<file path="src/rtl/cpu8_prog_sequencer.sv">
// Program buffer and replay sequencer feeding the 8-bit accumulator core; captures the core result after a drain delay.
// Optional CPU8SEQ_LOOP_EN adds loop_i/stop_i for repeated playback passes.
module cpu8_prog_sequencer #(
  parameter int          DEPTH    = 16,
  parameter int          DRAIN    = 3,
  parameter logic [7:0]  NOP_BYTE = 8'h00
) (
  input  logic       clk,
  input  logic       rst_n,
  input  logic       load_valid_i,
  output logic       load_ready_o,
  input  logic [7:0] load_data_i,
  input  logic       clear_i,
  input  logic       start_i,
`ifdef CPU8SEQ_LOOP_EN
  input  logic       loop_i,
  input  logic       stop_i,
`endif
  output logic [7:0] instr_out_o,
  output logic       instr_valid_o,
  input  logic [7:0] result_in_i,
  output logic [7:0] result_out_o,
  output logic       done_o,
  output logic       busy_o,
  output logic [4:0] prog_len_o
);

  localparam int         AW     = $clog2(DEPTH);
  localparam int         CW     = $clog2(DRAIN + 1);
  localparam logic [4:0] DEPTH5 = 5'(DEPTH);

  typedef enum logic [1:0] {S_IDLE, S_RUN, S_DRAIN} state_e;

  logic [7:0]    mem [DEPTH];
  state_e        state_q;
  logic [4:0]    idx_q;
  logic [CW-1:0] cnt_q;
  logic [4:0]    prog_len_q, prog_len_d;
  logic [7:0]    instr_out_q;
  logic          instr_valid_q;
  logic [7:0]    result_q;
  logic          done_q;
  logic          busy_q;
  logic          load_ready_q;
  logic          in_idle, load_fire, start_fire, wrap;

  assign in_idle    = (state_q == S_IDLE);
  assign load_fire  = in_idle && load_valid_i && load_ready_q && !clear_i;
  // Clear or an accepted load in the same cycle takes precedence over start.
  assign start_fire = in_idle && start_i && !clear_i && !load_fire;

`ifdef CPU8SEQ_LOOP_EN
  logic loop_q, stop_q;
  assign wrap = loop_q && !(stop_q || stop_i);
`else
  assign wrap = 1'b0;
`endif

  always_comb begin
    prog_len_d = prog_len_q;
    if (in_idle) begin
      if (clear_i)
        prog_len_d = 5'd0;
      else if (load_fire)
        prog_len_d = prog_len_q + 5'd1;
    end
  end

  always_ff @(posedge clk) begin
    if (load_fire)
      mem[prog_len_q[AW-1:0]] <= load_data_i;
  end

  always_ff @(posedge clk or negedge rst_n) begin
    if (!rst_n) begin
      state_q       <= S_IDLE;
      idx_q         <= 5'd0;
      cnt_q         <= '0;
      prog_len_q    <= 5'd0;
      instr_out_q   <= NOP_BYTE;
      instr_valid_q <= 1'b0;
      result_q      <= 8'h00;
      done_q        <= 1'b0;
      busy_q        <= 1'b0;
      load_ready_q  <= 1'b1;
`ifdef CPU8SEQ_LOOP_EN
      loop_q        <= 1'b0;
      stop_q        <= 1'b0;
`endif
    end else begin
      done_q <= 1'b0;
      case (state_q)
        S_IDLE: begin
          prog_len_q   <= prog_len_d;
          load_ready_q <= (prog_len_d < DEPTH5);
          if (start_fire) begin
            busy_q       <= 1'b1;
            load_ready_q <= 1'b0;
`ifdef CPU8SEQ_LOOP_EN
            loop_q       <= loop_i;
            stop_q       <= 1'b0;
`endif
            if (prog_len_q != 5'd0) begin
              state_q       <= S_RUN;
              instr_out_q   <= mem[0];
              instr_valid_q <= 1'b1;
              idx_q         <= 5'd1;
            end else begin
              state_q <= S_DRAIN;
              cnt_q   <= CW'(1);
            end
          end
        end
        S_RUN: begin
`ifdef CPU8SEQ_LOOP_EN
          stop_q <= stop_q | stop_i;
`endif
          // idx_q == prog_len_q means the last entry is already on instr_out.
          if (idx_q == prog_len_q) begin
            if (wrap) begin
              instr_out_q <= mem[0];
              idx_q       <= 5'd1;
            end else begin
              instr_out_q   <= NOP_BYTE;
              instr_valid_q <= 1'b0;
              state_q       <= S_DRAIN;
              cnt_q         <= CW'(1);
            end
          end else begin
            instr_out_q <= mem[idx_q[AW-1:0]];
            idx_q       <= idx_q + 5'd1;
          end
        end
        S_DRAIN: begin
          if (cnt_q == CW'(DRAIN)) begin
            result_q     <= result_in_i;
            done_q       <= 1'b1;
            busy_q       <= 1'b0;
            state_q      <= S_IDLE;
            load_ready_q <= (prog_len_q < DEPTH5);
          end else begin
            cnt_q <= cnt_q + 1'b1;
          end
        end
        default: state_q <= S_IDLE;
      endcase
    end
  end

  assign load_ready_o  = load_ready_q;
  assign instr_out_o   = instr_out_q;
  assign instr_valid_o = instr_valid_q;
  assign result_out_o  = result_q;
  assign done_o        = done_q;
  assign busy_o        = busy_q;
  assign prog_len_o    = prog_len_q;

endmodule

</file>
<file path="config.mk">
export PLATFORM = asap7
export DESIGN_NAME = cpu8_prog_sequencer
export DESIGN_NICKNAME = d
export VERILOG_FILES = /design/src/rtl/cpu8_prog_sequencer.sv
export SDC_FILE = /design/constraint.sdc
export NUM_CORES = 1
export LEC_CHECK = 0
export BUFFER_PORTS_ARGS = -buffer_cell BUFx4_ASAP7_75t_R
export CORE_ASPECT_RATIO = 1.25
export CORE_MARGIN = 1
export CORE_UTILIZATION = 35
export CORNER = BC
export CTS_BUF_LIST = BUFx2_ASAP7_75t_R
export DETAILED_ROUTE_END_ITERATION = 8
export PLACE_DENSITY = 0.54
export SYNTH_ARGS = -nofsm -noshare
export SYNTH_HDL_FRONTEND = slang
export SYNTH_SLANG_ARGS = --single-unit
</file>
<file path="constraint.sdc">
# times in ps, capacitances in fF
create_clock -name clk -period 247 [get_ports clk]
set_input_delay 24.7 -clock clk [delete_from_list [all_inputs] [get_ports clk]]
set_output_delay 24.7 -clock clk [all_outputs]
set_load 0.5 [all_outputs]
</file>
# == Word level (Yosys, flattened, before mapping) ==
# Memory sizes are Yosys's and may differ from the RTL's.
# Index checks and enable logic that the tools add are counted.
# W data, S select, Z words.
# totals
reg_bits,34
ram_bits,128
out_inout_bits,25
elab_cells,83
n_memories,1
# memory_table
memory,words,width,read_ports,rd_clocked_by_memory_dff,write_ports,line_no,rtl
mem,16,8,2,0,1,34,logic [7:0] mem [DEPTH];
# classes
add_sub_neg,3
magnitude_cmp,2
n_eq_ne,11
muxes,35
reduce_logical,21
# ops
cell,n
$mux W5,6
$mux W8,3
$mux W2,8
$pmux W8 S2,1
$pmux W2 S3,2
$mux W1,11
$add A5 B1 Y5 const B,2
$lt A5 B5 Y1 const B,2
$ne A2 B2 Y1 const B,5
$pmux W5 S2,1
$reduce_and A3 Y1,3
$reduce_and A4 Y1,2
$logic_and A1 B1 Y1,6
$pmux W1 S2,3
$eq A5 B5 Y1,1
$reduce_and A5 Y1,1
$reduce_bool A5 Y1,1
$eq A2 B2 Y1 const B,2
$ne A2 B1 Y1 const B,2
$reduce_and A2 Y1,2
$reduce_bool A2 Y1,2
$reduce_bool A3 Y1,1
$add A2 B1 Y2 const B,1
$eq A2 B1 Y1 const B,1
2 further kinds,3

# == Depth between registers and ports, before layout ==
# Gate-level depths: netlist of the first run.
# logic_depth
depth_word,10
depth_mapped,8

# == Least setup slack after synthesis of the first run ==
# OpenSTA, ideal clock, no wires.
# synth_path
path_kind,reg2reg
start,reg state_q[0]
end,mem mem[14][5]
setup_ps,15.1
t_arrival_ps,195.3
required_ps,231.9
slack_ps,36.7
stages_incl_launch_ff,9
period_less_slack_ps,210.3
path_cell_list,DFFASRHQNx1 > BUFx3 > AND5x2 > NAND2x1 > OR3x1 > BUFx3 > BUFx4f > NAND2x1 > OA21x2
# synth_via
elab_chain_cells,6
# synth_lines
item,line_no,rtl
start: declaration,35,state_e state_q;
start signal: assignment,76,state_q <= S_IDLE;
start signal: assignment,104,state_q <= S_RUN;
start signal: assignment,109,state_q <= S_DRAIN;
$logic_not A2 Y1,47,assign in_idle = (state_q == S_IDLE);
$logic_and A1 B1 Y1 (3 in series),48,assign load_fire = in_idle && load_valid_i && load_ready_q && !clear_i;
$mux W1,70,if (load_fire)
$mux W1 (not written as such),71,mem[prog_len_q[AW-1:0]] <= load_data_i;
end: declaration,34,
# Every way passes these cells.

# == Final worst setup path of the first run ==
# layout_path
start,reg idx_q[0]
end,"reg instr_out_q[5], in the netlist instr_out_o[5]"
# layout_via
elab_chain_cells,3
# layout_lines
item,line_no,rtl
start: declaration,36,logic [4:0] idx_q;
start signal: assignment,131,idx_q <= idx_q + 5'd1;
$mem_v2 Z16 W8 / $eq A5 B5 Y1 (equally long branches),--,
$mux W8 *,119,if (idx_q == prog_len_q) begin
$pmux W8 S2 *,92,case (state_q)
end signal: assignment,105,instr_out_q <= mem[0];
end signal: assignment,121,instr_out_q <= mem[0];
end signal: assignment,130,instr_out_q <= mem[idx_q[AW-1:0]];
end: declaration,39,logic [7:0] instr_out_q;
# Every way passes the cells marked *; elsewhere a longest branch is shown, timed or not.
# A chain may end at the register's enable or synchronous reset.

==> summary.md, run 1 <==
| Metric | Value |
|---|---|
| Via count of the first global-routing pass | `around 7,000` |
| Most used DFF post-synth | `DFFHQNx1` |
| CP bufs+invs | `1` |
| HPWL after detailed placement | `1.81 mm` |
| GRT overflow | `0` |
| Startpoint Class | `flop` |
| Largest net degree at the start of global routing | `56` |
| Yosys Warn Count | `1` |
| Worst VDD drop | `approximately 0.0092 V` |
| Mapped Cells | `881` |
| ANT cells | `0` |
| M2 WL | `1.05 mm` |
| H-Tree Depth | `4` |
| Flops & latches, synth | `162` |
| Total Wirelength | `2.59 mm` |
| Post-synthesis cell type count | `36` |
| Crit end category | `flop` |
| Fin util | `39.6%` |
| Worst EP arrival | `about 300 ps` |
| Die H | `22.2 um` |
| Stages on the worst setup path | `6` |
| CTS clk-pin slew, worst paths | `31 ps` |
| Antenna-violating nets left | `0` |
| Wire per inst | `2.25 um` |
| Rel. slew slack | `61.8%` |
| Hold slack | `7.02 ps` |
| RSZ-0062 raised after global routing | `no` |
| Synth-to-Final Area Change | `11.7%` |
| Post-DR vias/cell | `6.85` |
| Most used cell along the critical path | `OA211x2` |
| Worst r2r path cells | `6` |
| Critical path class | `reg2reg` |
| Worst Path Max Fanout | `55` |
| End point of the critical path | `instr_out_o[5]` |
| Worst-Margin Slew | `122 ps` |
| Reg-to-reg critical path endpoint | `instr_out_o[5]` |
| Residual DRC | `0` |
| Max Cap Violations | `0` |
| CTS-repair resized insts | `0` |
| Global-route wire length before repair | `3.93 mm` |
| Setup total negative slack | `0 ps` |
| Final #Nets | `1,012` |
| Vias | `7,896` |
| Die footprint | `slightly above 400 um^2` |
| Pleak | `between 70 and 80 nW` |
| Initial Util | `between 30 and 40%` |
| GPL Wtd Cong | `0.577` |
| Hold WC Path Type | `in2reg` |
| Crit path setup slack, layout | `3.14 ps` |
| Cell Pwr Density | `27,600 nW/um^2` |
| Slew Limit Fails | `0` |
| Clock Path Buffers | `2` |
| Sink Count | `162` |
| Max stage delay on crit path | `56 ps` |
| FF-to-FF setup slack | `3 ps` |
| GR Util All Layers | `7.97%` |
| Post-synthesis sequential area ratio | `43.9%` |
| Routed wl M4 | `149 um` |
| Initial DRC count | `approximately 150` |
| Avg Cell Area, Syn | `0.130 um^2` |
| Fin crit share | `98.7%` |
| Pre-CTS setup slack | `~23 ps` |
| Critical path required time | `~310 ps` |
| Fin crit period | `244 ps` |
| IO Port Bufs | `45` |
| Post-synthesis async set-or-reset flop share | `21.0%` |
| Num ports | `46` |
| Fmax achieved | `4100 MHz` |
| Total power | `3.53 mW` |
| Endpoints failing hold | `0` |
| DR WL M3 | `1.33 mm` |
| Root buf cell | `BUFx2` |
| Critical Path Source | `idx_q[0]` |
| Postcts setup bufs | `0` |
| Core area | `323 um^2` |
| Die X | `18.2 um` |
| Standard-cell row count | `74` |
| DR pass1 iterations | `4` |
| Ratio of cells with drive above 1 in the final layout | `33.5%` |
| Cell breakdown of the critical path | `BUFx6f -> OA211x2 -> OR3x1 -> AO21x1 -> OA211x2 -> OA21x2` |
| CTS buffer count | `17` |
| Highest-delay cell along the critical path | `DFFASRHQNx1` |
| TritonCTS clock tree | `built` |
| Status | `finished, final reports clean` |
| R2r startpoint | `idx_q[0]` |
| Final setup fails | `0` |
| Clk Latency, worst-skew pair | `approximately 63 ps` |
| Delay-heaviest family, CP | `compound AO/OA/AOI/OAI gates` |
| Clk_skew | `slightly above 6 ps` |
| Top routing layer used | `M5` |
| Mapped Area | `114 um^2` |
-- power breakdown --
group | switching [mW] | internal (mW) | total (mW)
logic | 0.761 | 0.842 | 1.60
registers | 0.168 | 1.27 | 1.43
clock network | 0.358 | 0.133 | 0.490
-- synth_stat cells (3+ instances only) --
cell type	n	area, um^2
AND4x1	3	0.306
DFFASRHQNx1	34	12.9
NOR2x1	65	5.69
OAI21x1	9	1.05
AO33x2	5	0.729
DFFHQNx1	128	37.3
OR2x2	3	0.262
NAND2x1	172	15.0
BUFx4f	10	1.17
AOI21x1	6	0.700
AND3x1	11	0.962
OA21x2	90	9.19
BUFx2	37	2.70
INVx2	3	0.175
INVx1	87	3.81
BUFx6f	3	0.437
OA211x2	61	7.12
AND2x2	7	0.612
XOR2x2	5	0.802
AO21x1	73	6.39
OR4x1	15	1.53
BUFx3	17	1.49
OR3x1	20	1.75
-- per-layer routing --
layer	vias up	track usage (%)
M1	3101	-
M5	0	1.93
M4	40	1.85
M6	0	0
M7	-	0
M2	4472	17.9
M3	283	17.0
-- cells by family (layout without fill, tap and decap cells) --
family	count (synthesis)	count (layout)	synth area share (%)
AO/OA/AOI/OAI	253	253	23.1
XOR/XNOR	6	6	0.841
buffers and inverters	158	248	8.60
flip-flops	162	162	43.9
other	1	34	0.0382
AND/OR/NAND/NOR	301	301	23.5
-- final cells by class --
class,instances,area [um^2]
timing repair buffer,125,11.1
clock inverter,12,0.860
tap,148,4.32
inverter,91,4.05
sequential,162,50.2
multi-input combinational,560,54.4
fill,1663,195
tie,34,1.49
clock buffer,20,1.46
-- worst min path at each step --
stage	start	endpoint	slack, ps	cells after the start
2_1_floorplan	rst_n	load_ready_o	-1	0
3_3_place_gp	rst_n	prog_len_o[1]	38	1
3_5_place_dp	rst_n	prog_len_o[1]	37	1
4_1_cts	clear_i	prog_len_o[2]	0.1	5
5_1_grt	load_data_i[2]	mem[2][2]	0.8	3
6_report	load_data_i[2]	mem[2][2]	7	3
-- what timing repair did --
item                                   4_1_cts  5_1_grt
setup endpoints to repair                    0        1
hold buffers                                36        9
endpoints found under the hold margin      175       20
-- stage by stage --
step                      area (um^2)  instances
after floorplan                   116        914
after global placement            122       1075
after detailed placement          122       1075
after CTS                         127       1143
after global routing              128       1152
final                             128       1152
-- flip-flops by register name, indices dropped and copies added, names as in the netlist --
register and flops:
idx_q 5, busy_o 1, state_q 2, mem 128, cnt_q 2, instr_valid_o 1
result_out_o 8, load_ready_o 1, done_o 1, prog_len_o 5, instr_out_o 8
-- cells in the final DEF (no fill, tap or decap), drive strengths merged --
master | Yosys | routed
OR5 | 2 | 2
AOI22 | 2 | 2
AO32 | 1 | 1
AO33 | 5 | 5
OA211 | 61 | 61
AO222 | 1 | 1
AND4 | 3 | 3
TIEHI | 1 | 34
OAI22 | 2 | 2
AO21 | 73 | 73
AND3 | 12 | 12
NOR2 | 65 | 65
AO221 | 1 | 1
XNOR2 | 1 | 1
NAND3 | 1 | 1
OR2 | 3 | 3
BUF | 67 | 145
OA21 | 90 | 90
OAI21 | 9 | 9
AND5 | 1 | 1
OR3 | 20 | 20
AND2 | 7 | 7
XOR2 | 5 | 5
AO22 | 2 | 2
INV | 91 | 103
AOI21 | 6 | 6
OR4 | 15 | 15
NAND2 | 172 | 172
DFFASRHQN | 34 | 34
DFFHQN | 128 | 128
-- worst register-to-register path, delay by kind of cell (launching register included) --
| family | cells | stage delay (ps) |
|---|---|---|
| DFF | 1 | 56 |
| and+or+nand+nor | 1 | 22 |
| buffers and inverters | 1 | 29 |
| AOI/OAI and AO/OA | 4 | 134 |
Note: power is estimated with default switching activity, not from simulation.
==> inputs of run 2 (changes only) <==
--- a/config.mk
+++ b/config.mk
@@ -6,13 +6,15 @@
 export NUM_CORES = 1
 export LEC_CHECK = 0
 export BUFFER_PORTS_ARGS = -buffer_cell BUFx4_ASAP7_75t_R
+export CELL_PAD_IN_SITES_DETAIL_PLACEMENT = 1
+export CELL_PAD_IN_SITES_GLOBAL_PLACEMENT = 1
 export CORE_ASPECT_RATIO = 1.25
 export CORE_MARGIN = 1
 export CORE_UTILIZATION = 35
 export CORNER = BC
 export CTS_BUF_LIST = BUFx2_ASAP7_75t_R
 export DETAILED_ROUTE_END_ITERATION = 8
-export PLACE_DENSITY = 0.54
+export PLACE_DENSITY = 0.63
 export SYNTH_ARGS = -nofsm -noshare
 export SYNTH_HDL_FRONTEND = slang
 export SYNTH_SLANG_ARGS = --single-unit
==> run 2 against run 1 <==
Net effect:
- largest power group unchanged
- routed wire length grew 7.5%
- die area stayed put
- first-iteration DRC count shrank 8.2%
- maximum frequency grew 6.1%
- clock power grew 1%
==> summary.md, run 2 (synthesized netlist as in run 1, its figures left out) <==
| Metric | Value |
|---|---|
| ANT cells | `0` |
| Die footprint | `404 um^2` |
| Final setup fails | `0` |
| Wire per inst | `2.40 um` |
| CTS buffer count | `17` |
| Total Wirelength | `2.79 mm` |
| Root buf cell | `BUFx2` |
| Initial Util | `approximately 35%` |
| Rel. slew slack | `60.3%` |
| TritonCTS clock tree | `built` |
| Max Cap Violations | `0` |
| Endpoints failing hold | `0` |
| Worst-Margin Slew | `127 ps` |
| Clk_skew | `5.74 ps` |
| Hold WC Path Type | `in2reg` |
| Antenna-violating nets left | `0` |
| Most common cell after layout, fill and taps aside | `NAND2x1` |
| RSZ-0062 raised after global routing | `no` |
| GR Util All Layers | `8.50%` |
| Total power | `3.57 mW` |
| HPWL after detailed placement | `1.91 mm` |
| Final std cell area, no fill | `129 um^2` |
| Status | `finished, final reports clean` |
| Critical path required time | `between 300 and 400 ps` |
| Slew Limit Fails | `0` |
| Pre-CTS setup slack | `25.8 ps` |
| Core area | `323 um^2` |
| Num ports | `46` |
| Crit path setup slack, layout | `17.2 ps` |
| Ratio of cells with drive above 1 in the final layout | `about 34%` |
| Synth-to-Final Area Change | `12.4%` |
| Die H | `22.2 um` |
| Sink Count | `162` |
| Crit end category | `flop` |
| IO Port Bufs | `45` |
| Pleak | `79.8 nW` |
| Most frequent cells in the layout | `NAND2x1 (172), DFFHQNx1 (128), OA21x2 (90)` |
| Placed Area | `122 um^2` |
| Largest net degree at the start of global routing | `56` |
| Fin crit share | `93.0%` |
| DR pass1 iterations | `4` |
| GPL Wtd Cong | `0.564` |
| Standard-cell row count | `74` |
| H-Tree Depth | `4` |
| Setup total negative slack | `0 ps` |
| Hold slack | `7.15 ps` |
| Via count of the first global-routing pass | `7,236` |
| Fin crit period | `230 ps` |
| CTS clk-pin slew, worst paths | `31 ps` |
| Clock Path Buffers | `2` |
| Cell Pwr Density | `approximately 28,000 nW/um^2` |
| Critical path class | `reg2reg` |
| Worst EP arrival | `292 ps` |
| Post-DR vias/cell | `6.75` |
| Fmax achieved | `4350 MHz` |
| Final #Nets | `1,021` |
| Worst Path Max Fanout | `20` |
| Residual DRC | `0` |
| GRT overflow | `0` |
| Max FFs per register | `128` |
| Die X | `18.2 um` |
| Clk Latency, worst-skew pair | `65 ps` |
| Worst VDD drop | `0.00998 V` |
| Initial DRC count | `135` |
| Vias | `7,830` |
| Global-route wire length before repair | `between 4 and 5 mm` |
| Startpoint Class | `flop` |
==> run 2: cell count changes in the layout (fill, tap and decap cells not counted) <==
cell,before,now
INVx1,87,88
INVx4,2,0
INVx5,1,3
INVx2,8,5
BUFx2,65,72
BUFx4,45,46
INVx3,5,6
BUFx12,0,1
==> run 2: per-layer routing <==
metal | track usage, % | vias up | wire [um]
M1 | - | 3118 | -
M2 | 17.8 | 4462 | 1070
M3 | 19.4 | 212 | 1540
M4 | 1.80 | 38 | 136
M5 | 1.89 | 0 | 46
M6 | 0 | 0 | 0
M7 | 0 | - | 0
==> run 2: power by group <==
group | internal, mW | switching, mW | total, mW | leakage [nW]
logic | 0.856 | 0.791 | 1.65 | 58.1
clock network | 0.134 | 0.363 | 0.496 | 1.44
registers | 1.27 | 0.160 | 1.43 | 20.2
total | 2.26 | 1.31 | 3.57 | 79.8
==> run 2: path summary, 6_finish.rpt <==
check | start | end | slack, ps | cells after the start
max | idx_q[0] | instr_out_o[6] | 17 | 7
min | load_valid_i | prog_len_o[2] | 7 | 4
max reg2reg | idx_q[0] | instr_out_o[6] | 17 | 7
min reg2reg | busy_o | busy_o | 38 | 1
max in group asynchronous | rst_n | load_ready_o | 182 | 4
min in group asynchronous | rst_n | prog_len_o[2] | 12 | 4
==> run 2: area by class of cell <==
type / instances / area [um^2]
fillers: 1972 / 194
multi-input cells: 560 / 54.4
repair buffers: 134 / 12.0
clock buffers: 20 / 1.46
flip-flops and latches: 162 / 50.2
tie cells: 34 / 1.49
inverters: 91 / 4.05
clock inverters: 11 / 0.831
well taps: 148 / 4.32
==> run 2: critical path, stage by stage (launching register included) <==
cell and delay [ps]:
DFFASRHQNx1 60, INVx2 19, BUFx3 30, OA211x2 39
OR3x1 22, AO21x1 18, AND3x1 13, AO221x1 21
==> run 2: repair_timing <==
action / in CTS / in global routing
hold endpoints to repair: 176 / 20
hold buffers: 47 / 5
setup endpoints to repair: 0 / 1
setup buffers: 0 / 1
gates resized for setup: 0 / 3
==> run 2: per-stage QoR <==
step	utilization, %	instances
floorplan	-	914
global placement	37.9	1075
detailed placement	37.9	1075
CTS	39.7	1153
global route	39.9	1160
finish	39.9	1160
